**src/rtl/pcm_sched_pkg.sv**
```systemverilog
// Shared types and widths for the PCM transmit scheduler.
package pcm_sched_pkg;

  localparam int unsigned PCM_W  = 16;
  localparam int unsigned NUM_CH = 2;

  typedef enum logic [1:0] {S_IDLE, S_ISSUE, S_GAP} sched_state_t;

  typedef logic [PCM_W-1:0] pcm_t;

endpackage

```
**src/rtl/pcm_fifo.sv**
```systemverilog
// Single-clock FIFO with a registered occupancy count; full/empty decode from that count.
module pcm_fifo #(
  parameter int unsigned DEPTH = 4,
  parameter int unsigned WIDTH = 16
) (
  input  logic                     clk,
  input  logic                     reset_n,
  input  logic                     push,
  input  logic                     pop,
  input  logic [WIDTH-1:0]         wdata,
  output logic [WIDTH-1:0]         rdata,
  output logic                     full,
  output logic                     empty,
  output logic [$clog2(DEPTH):0]   count
);

  localparam int unsigned AW = $clog2(DEPTH);
  localparam logic [AW-1:0] PTR_ONE  = 1;
  localparam logic [AW:0]   CNT_ONE  = 1;
  localparam logic [AW:0]   CNT_FULL = (AW+1)'(DEPTH);

  logic [WIDTH-1:0] r_mem [DEPTH];
  logic [AW-1:0]    r_wptr;
  logic [AW-1:0]    r_rptr;
  logic [AW:0]      r_count;
  logic             w_push;
  logic             w_pop;

  assign full   = (r_count == CNT_FULL);
  assign empty  = (r_count == '0);
  assign count  = r_count;
  assign rdata  = r_mem[r_rptr];
  // Full is judged on the registered count, so a pop cannot make room for a same-cycle push.
  assign w_push = push && !full;
  assign w_pop  = pop && !empty;

  always_ff @(posedge clk or negedge reset_n) begin
    if (!reset_n) begin
      r_wptr  <= '0;
      r_rptr  <= '0;
      r_count <= '0;
    end else begin
      if (w_push) r_wptr <= r_wptr + PTR_ONE;
      if (w_pop)  r_rptr <= r_rptr + PTR_ONE;
      case ({w_push, w_pop})
        2'b10:   r_count <= r_count + CNT_ONE;
        2'b01:   r_count <= r_count - CNT_ONE;
        default: r_count <= r_count;
      endcase
    end
  end

  always_ff @(posedge clk) begin
    if (w_push) r_mem[r_wptr] <= wdata;
  end

endmodule

```
**src/rtl/pcm_tx_scheduler.sv**
```systemverilog
// Round-robin two-channel PCM scheduler with paced issue strobes for the SPI transmitter.
// Build option CHAN_TAG_EN: replace pcm_out[0] with the issuing channel id.
module pcm_tx_scheduler
  import pcm_sched_pkg::*;
#(
  parameter int unsigned GAP_CYCLES = 16,
  parameter int unsigned FIFO_DEPTH = 4
) (
  input  logic             clk,
  input  logic             reset_n,
  input  logic             enable,
  input  logic             ch0_valid,
  input  logic [PCM_W-1:0] ch0_data,
  output logic             ch0_ready,
  input  logic             ch1_valid,
  input  logic [PCM_W-1:0] ch1_data,
  output logic             ch1_ready,
  input  logic             ovf_clr,
  output logic             audio_valid,
  output logic [PCM_W-1:0] pcm_out,
  output logic             chan_sel,
  output logic [1:0]       ovf,
  output logic             busy
);

  localparam int unsigned CW = $clog2(GAP_CYCLES);
  localparam int unsigned FCW = $clog2(FIFO_DEPTH) + 1;
  localparam logic [CW-1:0] GAP_LOAD = CW'(GAP_CYCLES - 3);
  localparam logic [CW-1:0] GAP_ONE  = 1;

  sched_state_t r_state, w_state_nxt;
  logic [CW-1:0] r_gap_cnt, w_gap_cnt_nxt;
  logic          r_grant, w_grant_nxt;
  logic          r_last_grant, w_last_grant_nxt;
  logic          r_audio_valid, w_audio_valid_nxt;
  pcm_t          r_pcm_out, w_pcm_out_nxt;
  logic          r_chan_sel, w_chan_sel_nxt;
  logic [1:0]    r_ovf, w_ovf_nxt;

  pcm_t           w_rdata0, w_rdata1, w_sample, w_issue_data;
  logic           w_full0, w_full1, w_empty0, w_empty1;
  logic [FCW-1:0] w_count0, w_count1;
  logic           w_push0, w_push1, w_pop0, w_pop1;
  logic           w_has0, w_has1;

  assign ch0_ready = !w_full0;
  assign ch1_ready = !w_full1;
  assign w_push0   = ch0_valid && ch0_ready;
  assign w_push1   = ch1_valid && ch1_ready;
  assign w_has0    = (w_count0 != '0);
  assign w_has1    = (w_count1 != '0);

  pcm_fifo #(.DEPTH(FIFO_DEPTH), .WIDTH(PCM_W)) u_fifo_ch0 (
    .clk    (clk),
    .reset_n(reset_n),
    .push   (w_push0),
    .pop    (w_pop0),
    .wdata  (ch0_data),
    .rdata  (w_rdata0),
    .full   (w_full0),
    .empty  (w_empty0),
    .count  (w_count0)
  );

  pcm_fifo #(.DEPTH(FIFO_DEPTH), .WIDTH(PCM_W)) u_fifo_ch1 (
    .clk    (clk),
    .reset_n(reset_n),
    .push   (w_push1),
    .pop    (w_pop1),
    .wdata  (ch1_data),
    .rdata  (w_rdata1),
    .full   (w_full1),
    .empty  (w_empty1),
    .count  (w_count1)
  );

  assign w_sample = r_grant ? w_rdata1 : w_rdata0;
`ifdef CHAN_TAG_EN
  assign w_issue_data = {w_sample[PCM_W-1:1], r_grant};
`else
  assign w_issue_data = w_sample;
`endif

  always_comb begin
    w_state_nxt       = r_state;
    w_gap_cnt_nxt     = r_gap_cnt;
    w_grant_nxt       = r_grant;
    w_last_grant_nxt  = r_last_grant;
    w_audio_valid_nxt = 1'b0;
    w_pcm_out_nxt     = r_pcm_out;
    w_chan_sel_nxt    = r_chan_sel;
    w_pop0            = 1'b0;
    w_pop1            = 1'b0;
    unique case (r_state)
      S_IDLE: begin
        if (enable && (w_has0 || w_has1)) begin
          w_state_nxt = S_ISSUE;
          w_grant_nxt = (w_has0 && w_has1) ? !r_last_grant : w_has1;
        end
      end
      S_ISSUE: begin
        w_pop0            = !r_grant && !w_empty0;
        w_pop1            = r_grant && !w_empty1;
        w_audio_valid_nxt = 1'b1;
        w_pcm_out_nxt     = w_issue_data;
        w_chan_sel_nxt    = r_grant;
        w_last_grant_nxt  = r_grant;
        w_gap_cnt_nxt     = GAP_LOAD;
        w_state_nxt       = S_GAP;
      end
      S_GAP: begin
        // IDLE + ISSUE + (GAP_CYCLES-2) gap cycles give the exact strobe period.
        if (r_gap_cnt == '0) w_state_nxt = S_IDLE;
        else                 w_gap_cnt_nxt = r_gap_cnt - GAP_ONE;
      end
      default: w_state_nxt = S_IDLE;
    endcase
  end

  // Set beats clear when both land on the same edge.
  assign w_ovf_nxt = (ovf_clr ? 2'b00 : r_ovf)
                   | {ch1_valid && !ch1_ready, ch0_valid && !ch0_ready};

  always_ff @(posedge clk or negedge reset_n) begin
    if (!reset_n) begin
      r_state       <= S_IDLE;
      r_gap_cnt     <= '0;
      r_grant       <= 1'b0;
      r_last_grant  <= 1'b1;
      r_audio_valid <= 1'b0;
      r_pcm_out     <= '0;
      r_chan_sel    <= 1'b0;
      r_ovf         <= 2'b00;
    end else begin
      r_state       <= w_state_nxt;
      r_gap_cnt     <= w_gap_cnt_nxt;
      r_grant       <= w_grant_nxt;
      r_last_grant  <= w_last_grant_nxt;
      r_audio_valid <= w_audio_valid_nxt;
      r_pcm_out     <= w_pcm_out_nxt;
      r_chan_sel    <= w_chan_sel_nxt;
      r_ovf         <= w_ovf_nxt;
    end
  end

  assign audio_valid = r_audio_valid;
  assign pcm_out     = r_pcm_out;
  assign chan_sel    = r_chan_sel;
  assign ovf         = r_ovf;
  assign busy        = (r_state != S_IDLE);

endmodule

```
**config.mk**
```make
export PLATFORM = asap7
export DESIGN_NAME = pcm_tx_scheduler
export DESIGN_NICKNAME = d
export VERILOG_FILES = /design/src/rtl/pcm_sched_pkg.sv /design/src/rtl/pcm_fifo.sv /design/src/rtl/pcm_tx_scheduler.sv
export SDC_FILE = /design/constraint.sdc
export NUM_CORES = 1
export LEC_CHECK = 0
export BUFFER_PORTS_ARGS = -buffer_cell BUFx2_ASAP7_75t_R
export CORE_MARGIN = 0.5
export CORE_UTILIZATION = 50
export CORNER = TC
export DETAILED_ROUTE_END_ITERATION = 8
export GPL_ROUTABILITY_DRIVEN = 0
export PLACE_DENSITY = 0.72
export SETUP_SLACK_MARGIN = 2.0
export SYNTH_ARGS = -nofsm -noshare
export SYNTH_HDL_FRONTEND = slang
export SYNTH_SLANG_ARGS = --single-unit
```
**constraint.sdc**
```tcl
# times in ps, capacitances in fF
create_clock -name clk -period 600 [get_ports clk]
set_input_delay 30 -clock clk [delete_from_list [all_inputs] [get_ports clk]]
set_output_delay 30 -clock clk [all_outputs]
set_load 2 [all_outputs]
```
**Word level (Yosys, flattened, before mapping)**

Memories as Yosys holds them, arrays and structs flattened.
Cells that the tools add are included.

- Divide/modulo/power cells: 0
- Shift operators: 0
- Mux-type cells: 17
- Reduce and logical (&&, ||, !) cells: 32
- Order comparisons: 0
- Eq/ne operators: 11
- Multiply operators: 0
- Add/subtract/negate cells: 9
- Bitwise operators: 1

Operators by type and width:

| kind | count |
|---|---|
| 16-bit 2-to-1 mux | 1 |
| 1-bit logical AND | 12 |
| 3-bit case mux with 2 select lines | 2 |
| 2-bit by 1-bit adder with 2-bit output, second input constant | 4 |
| 1-bit 2-to-1 mux | 8 |
| 4-bit case mux with 2 select lines | 1 |
| 2-bit nonzero test | 4 |
| 3-bit by 1-bit adder with 3-bit output, second input constant | 2 |
| 2-bit by 1-bit == test with 1-bit output, second input constant | 3 |
| 2-bit == test, second input constant | 3 |
| 3-bit == test, second input constant | 2 |
| 1-bit logical NOT | 6 |
| 3-bit logical NOT | 2 |
| 2-bit 2-to-1 mux | 3 |
| 2-bit inequality test, second input constant | 3 |
| 2-bit case mux with 3 select lines | 1 |
| 2-bit AND reduction | 3 |
| 3-bit nonzero test | 2 |
| 3-bit by 1-bit subtractor with 3-bit output, second input constant | 2 |
| 4-bit logical NOT | 1 |
| 4-bit 2-to-1 mux | 1 |
| 4-bit by 1-bit subtractor with 4-bit output, second input constant | 1 |
| 2-bit logical NOT | 1 |
| 2-bit bitwise OR | 1 |
| 1-bit logical OR | 1 |

- Memory bits (read-only): 0
- Input bits: 38
- Output and inout bits: 23
- Latch bits: 0
- Flip-flop bits (word level): 42
- Memories kept: 2
- Memory bits (writable): 128
- Word-level logic and storage cells: 86

Memories:

| name | words | width | rd ports | clocked after Yosys merged registers in | write ports | line | source |
|---|---|---|---|---|---|---|---|
| u_fifo_ch0.r_mem | 4 | 16 | 1 | 0 | 1 | pcm_fifo.sv:22 | `logic [WIDTH-1:0] r_mem [DEPTH];` |
| u_fifo_ch1.r_mem | 4 | 16 | 1 | 0 | 1 | pcm_fifo.sv:22 |  |

**Longest topological paths before layout**

Gate-level depths: netlist of run 1.

- Depth after elaboration: 7
- Depth in mapped cells: 7
- Depth with buffers taken out: 4

**By module**

Synthesis of run 1 repeated with hierarchy kept, for this count alone.

- Cells, all modules: 926
- Area total of the unflattened synthesis: 120.387 um2

By module, submodules not included:

| module | seq. area each (um2) | area an instance (um2) | instances | cells each |
|---|---|---|---|---|
| pcm_fifo (u_fifo_ch1) | 21.316 | 48.974 | 1 | 379 |
| pcm_fifo (u_fifo_ch0) | 21.316 | 48.595 | 1 | 377 |
| pcm_tx_scheduler | 10.614 | 22.818 | 1 | 170 |

**Least setup slack after synthesis of run 1**

OpenSTA, ideal clock, no wires.

- Kind: reg2reg
- Start: register u_fifo_ch0.r_count[0] (netlist: u_fifo_ch0.count[0])
- End: memory u_fifo_ch0.r_mem[2][15]
- Setup slack: 357.0 ps
- Data required time: 580.5 ps
- Arrival time: 223.6 ps
- Clock period less this slack: 243.0 ps
- Stages on the path, launching flop included: 7
- Library setup time: 19.5 ps
- Path buffers: 2
- Cells stage by stage: DFFASRHQNx1 > NAND2x2 > OA211x2 > BUFx6f > BUFx3 > AND3x1 > AO21x1

- Cells in the longest elaborated chain, start to end: 6

RTL lines:

| item | line | source |
|---|---|---|
| start: declaration | pcm_fifo.sv:25 | `logic [AW:0] r_count;` |
| start signal: assignment | pcm_fifo.sv:46 | `2'b10: r_count <= r_count + CNT_ONE;` |
| start signal: assignment | pcm_fifo.sv:47 | `2'b01: r_count <= r_count - CNT_ONE;` |
| start signal: assignment | pcm_fifo.sv:48 | `default: r_count <= r_count;` |
| 3-bit == test (*) | pcm_fifo.sv:29 | `assign full = (r_count == CNT_FULL);` |
| 1-bit logical NOT (*) | pcm_fifo.sv:34, pcm_tx_scheduler.sv:46 |  |
| 1-bit logical AND | pcm_tx_scheduler.sv:48 | `assign w_push0 = ch0_valid && ch0_ready;` |
| 1-bit logical AND (*) | pcm_fifo.sv:34 | `assign w_push = push && !full;` |
| 1-bit 2-to-1 mux (*) | pcm_fifo.sv:54 | `if (w_push) r_mem[r_wptr] <= wdata;` |
| 1-bit 2-to-1 mux (implied by the code) (*) | pcm_fifo.sv:54 |  |
| end: declaration | pcm_fifo.sv:22 |  |

Mark *: on every way between the ends. The rest lies on a longest branch, timed or not.

**Worst setup path after layout of run 1**

- Start: register u_fifo_ch1.r_count[1] (netlist: u_fifo_ch1.count[1])
- End: memory u_fifo_ch1.r_mem[3][13]

- Cells in the longest elaborated chain, start to end: 6

RTL lines:

| item | line | source |
|---|---|---|
| start: declaration | pcm_fifo.sv:25 |  |
| start signal: assignment | pcm_fifo.sv:46 |  |
| start signal: assignment | pcm_fifo.sv:47 |  |
| start signal: assignment | pcm_fifo.sv:48 |  |
| 3-bit == test (*) | pcm_fifo.sv:29 |  |
| 1-bit logical NOT (*) | pcm_fifo.sv:34, pcm_tx_scheduler.sv:47 |  |
| 1-bit logical AND | pcm_tx_scheduler.sv:49 | `assign w_push1 = ch1_valid && ch1_ready;` |
| 1-bit logical AND (*) | pcm_fifo.sv:34 |  |
| 1-bit 2-to-1 mux (*) | pcm_fifo.sv:54 |  |
| 1-bit 2-to-1 mux (implied by the code) (*) | pcm_fifo.sv:54 |  |
| end: declaration | pcm_fifo.sv:22 |  |

Marks and branches as above.

==> results.yml, run 1 <==
outcome:
  status: "finished clean"
min_path:
  hold_path_depth: 4
  hold_path_class: "in2reg"
layout:
  area_growth_syn_to_layout_pct: 13.5
  drive_gt1_frac: 0.367
  diodes: 0
  fillCellCount: 1222
  nets: 1108
  stdcell_count: 1197
sta:
  fmax_ghz: 2.93
  slew_headroom: 0.292
  finalHoldViolations: 0
  rsz0062_at_grt: "false"
  fin_worst_skew_ps: 6.06
  tns_ps: 0
  period_share: 0.569
  tightest_slew_ps: 226
  drv_slew: 0
  fin_crit_ps: 341
  hold_slack_ps: 5.10
  final-setup-viol-count: 0
clock_network:
  tritoncts: "done"
  clock_latency_ps: 86
  clk_path_buf_depth: 2
  cts.sinks: 170
  post-cts-setup-buffers: 0
  ctsHtreeMaxLevel: 4
  clkTransAtPathRegs_ps: 18
  numCtsBuffers: 17
  cts_root_buffer: "BUFx4"
power:
  power.leakage_nw: 108
  powerDensity_mw_per_mm2: 13900
  power.switching_uw: 651
  seqPwrFrac: 0.395
  clkPwrFrac: 0.185
  p_comb_frac: 0.420
  peakVddDrop_mv: 4.63
  power_switching_share: 0.344
  internal-power_mw: 1.24
floorplan:
  start_util: 0.505
  rows: 57
  coreArea_um2: 238
  die_w_um: 16.5
  die_h_um: 16.5
  io_pins: 61
  fp.dieArea_um2: 272
global_routing:
  grt_max_degree: 67
  grt_pass1_vias: 7190
  gr-total-overflow: 0
  grt_pass1_wl_um: 3720
  track_usage: 0.110
yosys:
  syn_inst: 912
  synth.largest_area_cell: "DFFHQNx1"
  synth-seq-cells: 170
  yosysUniqueCellTypes: 38
  synth_area_leaders: "DFFHQNx1 (31%), DFFASRHQNx1 (13%), AND3x1 (8.5%)"
  ys_warn_count: 1
  synth_top_cell_area_share: 0.311
  yosysSeqAreaShare: 0.444
  synth_most_common_cell: "INVx1"
  yosys_most_used_dff: "DFFHQNx1"
  synthArstFlopShare: 0.247
  synth_area_um2: 120
  synth_common_cells: "INVx1 (165), DFFHQNx1 (128), AND3x1 (117), AO21x1 (71), OA211x2 (71)"
  syn_area_per_cell_um2: 0.131
route:
  drt-total-wl_um: 2410
  drtIter0Drc: 198
  wl_per_cell_um: 2.01
  viasPerCell: 7.09
  first_pass_iters: 4
  drc: 0
  via_count: 8491
  ant_nets: 0
worst_setup_path:
  arrival_ps: 412
  required_ps: 670
  r2r-end: "u_fifo_ch1.r_mem[3][13]"
  rrSetupSlack_ps: 259
  critPathLaunchType: "register"
  crit_start: "u_fifo_ch1.count[1]"
  r2r-start: "u_fifo_ch1.count[1]"
  end_kind: "register"
  path_class: "reg2reg"
  path_max_fanout: 35
  crit_path_end: "u_fifo_ch1.r_mem[3][13]"
  r2r_cells: 4
flow_run:
  cap_violations: 0
placement:
  placed_cells: 1063
  io_buffers: 60
  hpwl_um: 1560
how the worst min path moves through the flow:
stage,startpoint,end,slack [ps]
2_1_floorplan,reset_n,r_last_grant,3
3_3_place_gp,ovf_clr,ovf[0],48
3_5_place_dp,ovf_clr,ovf[0],48
4_1_cts,ch0_data[4],u_fifo_ch0.r_mem[0][4],0.2
5_1_grt,ch1_data[7],u_fifo_ch1.r_mem[3][7],0.8
6_report,ch1_data[4],u_fifo_ch1.r_mem[0][4],5
cell families after synthesis:
group                  synth area share
AO/OA/AOI/OAI                     0.240
AND/OR/NAND/NOR                   0.170
buffers and inverters             0.128
XOR/XNOR                         0.0176
flip-flops                        0.444
other                          0.000365
per-layer routing:
layer  vias to the layer above  track usage  wire (um)
M4                          57       0.0280        261
M5                           0       0.0192         33
M6                           0            0          0
M7                           -            0          0
M3                         515        0.199       1120
M1                        3329            -          -
M2                        4590        0.296        996
critical path: stages, from the launching register on:
cell and delay (ps):
DFFASRHQNx1 86, NAND2x2 23, OA211x2 91, NAND2x2 74
AO21x2 36
power groups by stage:
stage          Sequential (mW)  Combinational, mW  Clock, mW
3_3_place_gp             0.757              0.774          0
6_report                 0.748              0.796      0.351
3_5_place_dp             0.759              0.778          0
5_1_grt                  0.759              0.835      0.363
4_1_cts                  0.749              0.792      0.353
2_1_floorplan            0.721              0.775          0
sequential cells by signal, indices dropped and copies added (netlist names):
signal,flops
u_fifo_ch0.count,3
u_fifo_ch1.r_rptr,2
r_state,2
r_grant,1
u_fifo_ch1.r_mem,64
chan_sel,1
pcm_out,16
r_gap_cnt,4
u_fifo_ch1.count,3
u_fifo_ch0.r_mem,64
u_fifo_ch0.r_wptr,2
ovf,2
r_last_grant,1
audio_valid,1
u_fifo_ch1.r_wptr,2
u_fifo_ch0.r_rptr,2
area by class of cell:
cell class                 instances  area, um2  share of cell area
tie                               42       1.84              0.0135
tap                              114       3.32              0.0244
multi-input combinational        503       51.3               0.377
inverter                         169       7.54              0.0554
timing repair buffer             167       12.3              0.0904
clock inverter                     3      0.277             0.00203
sequential                       170       53.2               0.391
clock buffer                      29       6.31              0.0464
stage by stage:
stage	setup slack (ps)	total power [mW]	cell area (um2)	utilization
2_1_floorplan	357	1.50	122	-
3_3_place_gp	270	1.53	122	0.514
3_5_place_dp	267	1.54	122	0.514
4_1_cts	266	1.89	135	0.567
5_1_grt	244	1.96	136	0.573
6_report	259	1.89	136	0.573
layout by cell type (no fill, tap or decap), drive strengths merged, types with 2 or more instances in the layout:
master and n:
INV 172, AO21 130, OA21 22, AND2 3, BUF 196, AND5 4
AND3 117, DFFASRHQN 42, NAND2 78, OAI22 3, TIEHI 42, NAND3 2
OA211 71, OR2 3, OA33 16, XNOR2 12, AOI21 20, DFFHQN 128
AND4 5, OR3 8, OAI21 2
repair_timing:
action / CTS / global route
resized for setup: 0 / 0
endpoints found under the hold margin: 178 / 35
hold buffers: 83 / 19
No activity file was read; power rests on OpenSTA's default activity.
==> run 2, diff against run 1 <==
==> constraint.sdc (replaced) <==
# times in ps, capacitances in fF
create_clock -name clk -period 325 [get_ports clk]
set_input_delay 16.25 -clock clk [delete_from_list [all_inputs] [get_ports clk]]
set_output_delay 16.25 -clock clk [all_outputs]
set_load 2 [all_outputs]
==> run 2 against run 1 <==
  * First-iteration DRC count is 32% higher
  * Clock-buffer cell count fell by 5
  * Clock power up 64%
  * Worst hold slack lost 2.5 ps
  * Global-route usage grew 0.13 points
  * Wire length grew 1.2%
  * Clock skew grew 3.3 ps
  * Fmax is 17% higher
  * Sequential cell count is the same
  * Worst setup slack worse by 230 ps
  * Critical endpoint is now u_fifo_ch0.r_mem[3][1]
==> results.yml, run 2 (same netlist as run 1, synthesis figures left out) <==
worst_setup_path:
  critPathLaunchType: "register"
  r2r-start: "u_fifo_ch0.count[1]"
  r2r_cells: 5
  r2r-end: "u_fifo_ch0.r_mem[3][1]"
  crit_path_end: "u_fifo_ch0.r_mem[3][1]"
  crit_start: "u_fifo_ch0.count[1]"
  path_max_fanout: 16
  rrSetupSlack_ps: 32
  end_kind: "register"
  required_ps: 397
  arrival_ps: 365
  path_class: "reg2reg"
global_routing:
  gr-usage-m4: 0.0249
  top_usage_layer: "M2"
  grt_pass1_vias: 7673
  gr-total-overflow: 0
  use_m3: 0.213
  grt_pass1_wl_um: 3810
  grt_max_degree: 67
  m2_usage: 0.287
  track_usage: 0.111
sta:
  slew_headroom: 0.386
  final-setup-viol-count: 0
  drv_slew: 0
  fmax_ghz: 3.42
  setup_slack_ps: 32.5
  period_share: 0.900
  rsz0062_at_grt: "false"
  fin_worst_skew_ps: 9.40
  fin_crit_ps: 293
  tns_ps: 0
  tightest_slew_ps: 196
  finalHoldViolations: 0
clock_network:
  clock_latency_ps: 89
  tritoncts: "done"
  clkTransAtPathRegs_ps: 19
  cts.sinks: 170
  ctsHtreeMaxLevel: 4
  numCtsBuffers: 17
  cts_root_buffer: "BUFx4"
  clk_path_buf_depth: 2
floorplan:
  start_util: 0.505
  io_pins: 61
  coreArea_um2: 238
  rows: 57
  fp.dieArea_um2: 272
  die_w_um: 16.5
  die_h_um: 16.5
layout:
  drive_gt1_frac: 0.387
  final_cell_mix: "BUFx2 (181), INVx1 (165), DFFHQNx1 (128)"
  diodes: 0
  utilization: 0.582
  nets: 1143
  area_growth_syn_to_layout_pct: 15.4
  layout_commonest_cell: "BUFx2"
min_path:
  hold_path_class: "in2reg"
  hold_path_depth: 5
flow_run:
  cap_violations: 0
route:
  drc: 0
  first_pass_iters: 4
  drtIter0Drc: 261
  wl_per_cell_um: 1.98
  viasPerCell: 7.12
  via_count: 8774
  ant_nets: 0
  drt-total-wl_um: 2440
placement:
  io_buffers: 60
  hpwl_um: 1600
  place_ws_ps: 47.7
outcome:
  status: "finished clean"
power:
  powerDensity_mw_per_mm2: 25400
  peakVddDrop_mv: 9.01
  total_power_mw: 3.51
  power.leakage_nw: 110
## run 2: changes by cell type in the layout (fill, tap and decap cells not counted), moves of 2 or more
cell / change
BUFx2: +19
BUFx3: +13
INVx6: +4
BUFx10: -3
BUFx6f: +3
BUFx24: -2
## run 2: stage by stage
step,area (um2),cells,hold WS [ps]
final,138,1232,2.57
after global routing,138,1232,1.10
after CTS,138,1222,0.445
after detailed placement,124,1079,35.3
after global placement,124,1079,35.0
after floorplan,122,953,-10.4
## run 2: area by class of cell
type	count	area, um2
multi-input combinational	503	51.3
sequential	170	53.2
timing repair buffer	202	15.3
fill	1204	99.3
clock inverter	8	1.06
tap	114	3.32
clock buffer	24	4.81
tie	42	1.84
inverter	169	7.54
## run 2: how the worst min path moves through the flow
| stage | startpoint | to | slack, ps |
|---|---|---|---|
| 6_report | ch0_data[10] | u_fifo_ch0.r_mem[0][10] | 3 |
| 3_5_place_dp | ovf_clr | ovf[1] | 35 |
| 5_1_grt | ch0_data[8] | u_fifo_ch0.r_mem[2][8] | 1 |
| 2_1_floorplan | reset_n | r_last_grant | -10 |
| 3_3_place_gp | ovf_clr | ovf[1] | 35 |
| 4_1_cts | ch0_data[0] | u_fifo_ch0.r_mem[0][0] | 0.4 |
## run 2: critical path, stage by stage, from the launching register on
cell and delay (ps):
DFFASRHQNx1 87, NAND2x2 22, OA211x2 62, NAND2x2 50
OA21x2 34, BUFx2 17
## run 2: per-layer routing
metal	up-vias	routed length, um	part of all wire
M3	506	1170	0.48
M1	3398	-	-
M4	62	233	0.096
M6	0	0	0
M2	4808	1000	0.41
M5	0	35	0.014
M7	-	0	0
## run 2: power breakdown
group          total, mW  internal [mW]  switching, mW
clock network      0.574          0.320          0.255
logic               1.60          0.792          0.811
registers           1.34           1.15          0.182
## run 2: timing repair
item                      in CTS  in global routing
hold endpoints to repair     181                 14
setup buffers                  0                  0
hold buffers                 111                 10
resized for setup              0                  0
==> run 3, diff against run 2 <==
--- a/config.mk
+++ b/config.mk
@@ -6,12 +6,11 @@
 export NUM_CORES = 1
 export LEC_CHECK = 0
 export BUFFER_PORTS_ARGS = -buffer_cell BUFx2_ASAP7_75t_R
-export CORE_MARGIN = 0.5
 export CORE_UTILIZATION = 50
 export CORNER = TC
 export DETAILED_ROUTE_END_ITERATION = 8
 export GPL_ROUTABILITY_DRIVEN = 0
-export PLACE_DENSITY = 0.72
+export PLACE_DENSITY = 0.7
 export SETUP_SLACK_MARGIN = 2.0
 export SYNTH_ARGS = -nofsm -noshare
 export SYNTH_HDL_FRONTEND = slang
==> run 3 against run 2 <==
  * Die area is 12% higher
  * Wire length unchanged
  * Total power fell by 1.0%
  * Register-to-register slack got worse by 3 ps
  * Worst hold slack worse by 0.78 ps
  * Global-route usage decreased by 1.3 points
  * First-iteration DRC count decreased by 16%
  * Highest routed layer unchanged
==> results.yml, run 3 (same netlist as run 1, synthesis figures left out) <==
outcome:
  status: "finished clean"
worst_setup_path:
  rrSetupSlack_ps: 30
  required_ps: 396
  arrival_ps: 366
  crit_top_cell: "NAND2x2"
  r2r_cells: 5
  crit_start: "u_fifo_ch0.count[1]"
  path_class: "reg2reg"
  critical_path.cell_chain: "NAND2x2 -> OA211x2 -> NAND2x2 -> OA21x2 -> BUFx2"
  end_kind: "register"
  r2r-start: "u_fifo_ch0.count[1]"
  r2r-end: "u_fifo_ch0.r_mem[1][7]"
  path_max_fanout: 16
  slowest_stage: "DFFASRHQNx1"
  max_stage_delay_ps: 87
  critPathLaunchType: "register"
sta:
  final-setup-viol-count: 0
  drv_slew: 0
  tns_ps: 0
  fin_worst_skew_ps: 8.38
  finalHoldViolations: 0
  hold_slack_ps: 1.79
  period_share: 0.908
  fmax_ghz: 3.39
  fin_crit_ps: 295
  rsz0062_at_grt: "false"
  setup_slack_ps: 29.9
  slew_headroom: 0.387
  tightest_slew_ps: 196
min_path:
  holdPathEnd: "u_fifo_ch0.r_mem[2][13]"
  min_from: "ch0_data[13]"
  hold_path_class: "in2reg"
  hold_path_depth: 5
route:
  first_pass_iters: 4
  via_count: 8572
  ant_nets: 0
  drc: 0
  drt-total-wl_um: 2440
  drtIter0Drc: 220
  wl_per_cell_um: 1.98
  viasPerCell: 6.97
flow_run:
  cap_violations: 0
layout:
  stdcell_count: 1229
  final_area_um2: 138
  area_growth_syn_to_layout_pct: 14.8
  drive_gt1_frac: 0.386
  nets: 1140
  final_cell_mix: "BUFx2 (179), INVx1 (165), DFFHQNx1 (128)"
  diodes: 0
  utilization: 0.579
  layout_commonest_cell: "BUFx2"
power:
  internal-power_mw: 2.24
  power_switching_share: 0.356
  total_power_mw: 3.48
  peakVddDrop_mv: 10.1
  powerDensity_mw_per_mm2: 25300
  clkPwrFrac: 0.157
  p_comb_frac: 0.459
  seqPwrFrac: 0.384
  power.switching_mw: 1.24
  power.leakage_nw: 109
placement:
  placed_cells: 1079
  hpwl_um: 1650
  io_buffers: 60
  placed_area_um2: 124
  place_ws_ps: 49.4
floorplan:
  coreArea_um2: 238
  die_h_um: 17.5
  fp.dieArea_um2: 306
  rows: 57
  start_util: 0.505
  die_w_um: 17.5
  io_pins: 61
clock_network:
  ctsHtreeMaxLevel: 4
  cts_root_buffer: "BUFx4"
  cts.sinks: 170
  tritoncts: "done"
  numCtsBuffers: 17
  clock_latency_ps: 89
  clkTransAtPathRegs_ps: 18
  clk_path_buf_depth: 2
global_routing:
  grt_pass1_vias: 7698
  grt_pass1_wl_um: 3850
  grt_max_degree: 67
  gr-total-overflow: 0
  track_usage: 0.0979
run 3: cell types whose count changed in the layout (fill, tap and decap cells not counted), sizes merged:
cell / previous run / this run
BUF: 226 / 221
CKINVDC: 1 / 0
INV: 176 / 179
run 3: timing repair:
| action | CTS | global route |
|---|---|---|
| hold buffers | 106 | 12 |
| gates resized for setup | 0 | 0 |
| setup buffers | 0 | 0 |
| endpoints found under the hold margin | 182 | 20 |
run 3: power groups by stage:
stage / logic, mW / clock network, mW / registers, mW
2_1_floorplan: 1.43 / 0 / 1.33
3_3_place_gp: 1.51 / 0 / 1.36
3_5_place_dp: 1.52 / 0 / 1.36
4_1_cts: 1.59 / 0.546 / 1.34
5_1_grt: 1.68 / 0.566 / 1.35
6_report: 1.60 / 0.545 / 1.34
run 3: layout make-up:
class	count	area (um2)
Clock buffer	22	4.34
Timing Repair Buffer	199	15.0
Tap cell	114	3.32
Fill cell	1265	100
Inverter	169	7.54
Tie cell	42	1.84
Clock inverter	10	0.991
Multi-Input combinational cell	503	51.3
Sequential cell	170	53.2
run 3: critical path, delay by kind of cell, from the launching register on:
family / cells / cell delay (ps)
buffers and inverters: 1 / 17
AO/OA/AOI/OAI: 2 / 96
flip-flops: 1 / 87
AND/OR/NAND/NOR: 2 / 74
run 3: how the worst max path moves through the flow:
stage,endpoint,depth (start not counted)
final,u_fifo_ch0.r_mem[1][7],5
after global placement,u_fifo_ch0.r_mem[1][7],4
after global routing,u_fifo_ch0.r_mem[1][7],5
after detailed placement,u_fifo_ch0.r_mem[1][8],5
after CTS,u_fifo_ch0.r_mem[1][7],5
after floorplan,u_fifo_ch0.r_mem[2][15],6
run 3: per-layer routing:
metal  GRT usage  routed length, um
M7             0                  0
M6             0                  0
M5        0.0215                 44
M4        0.0255                242
M3         0.184               1160
M2         0.249                988
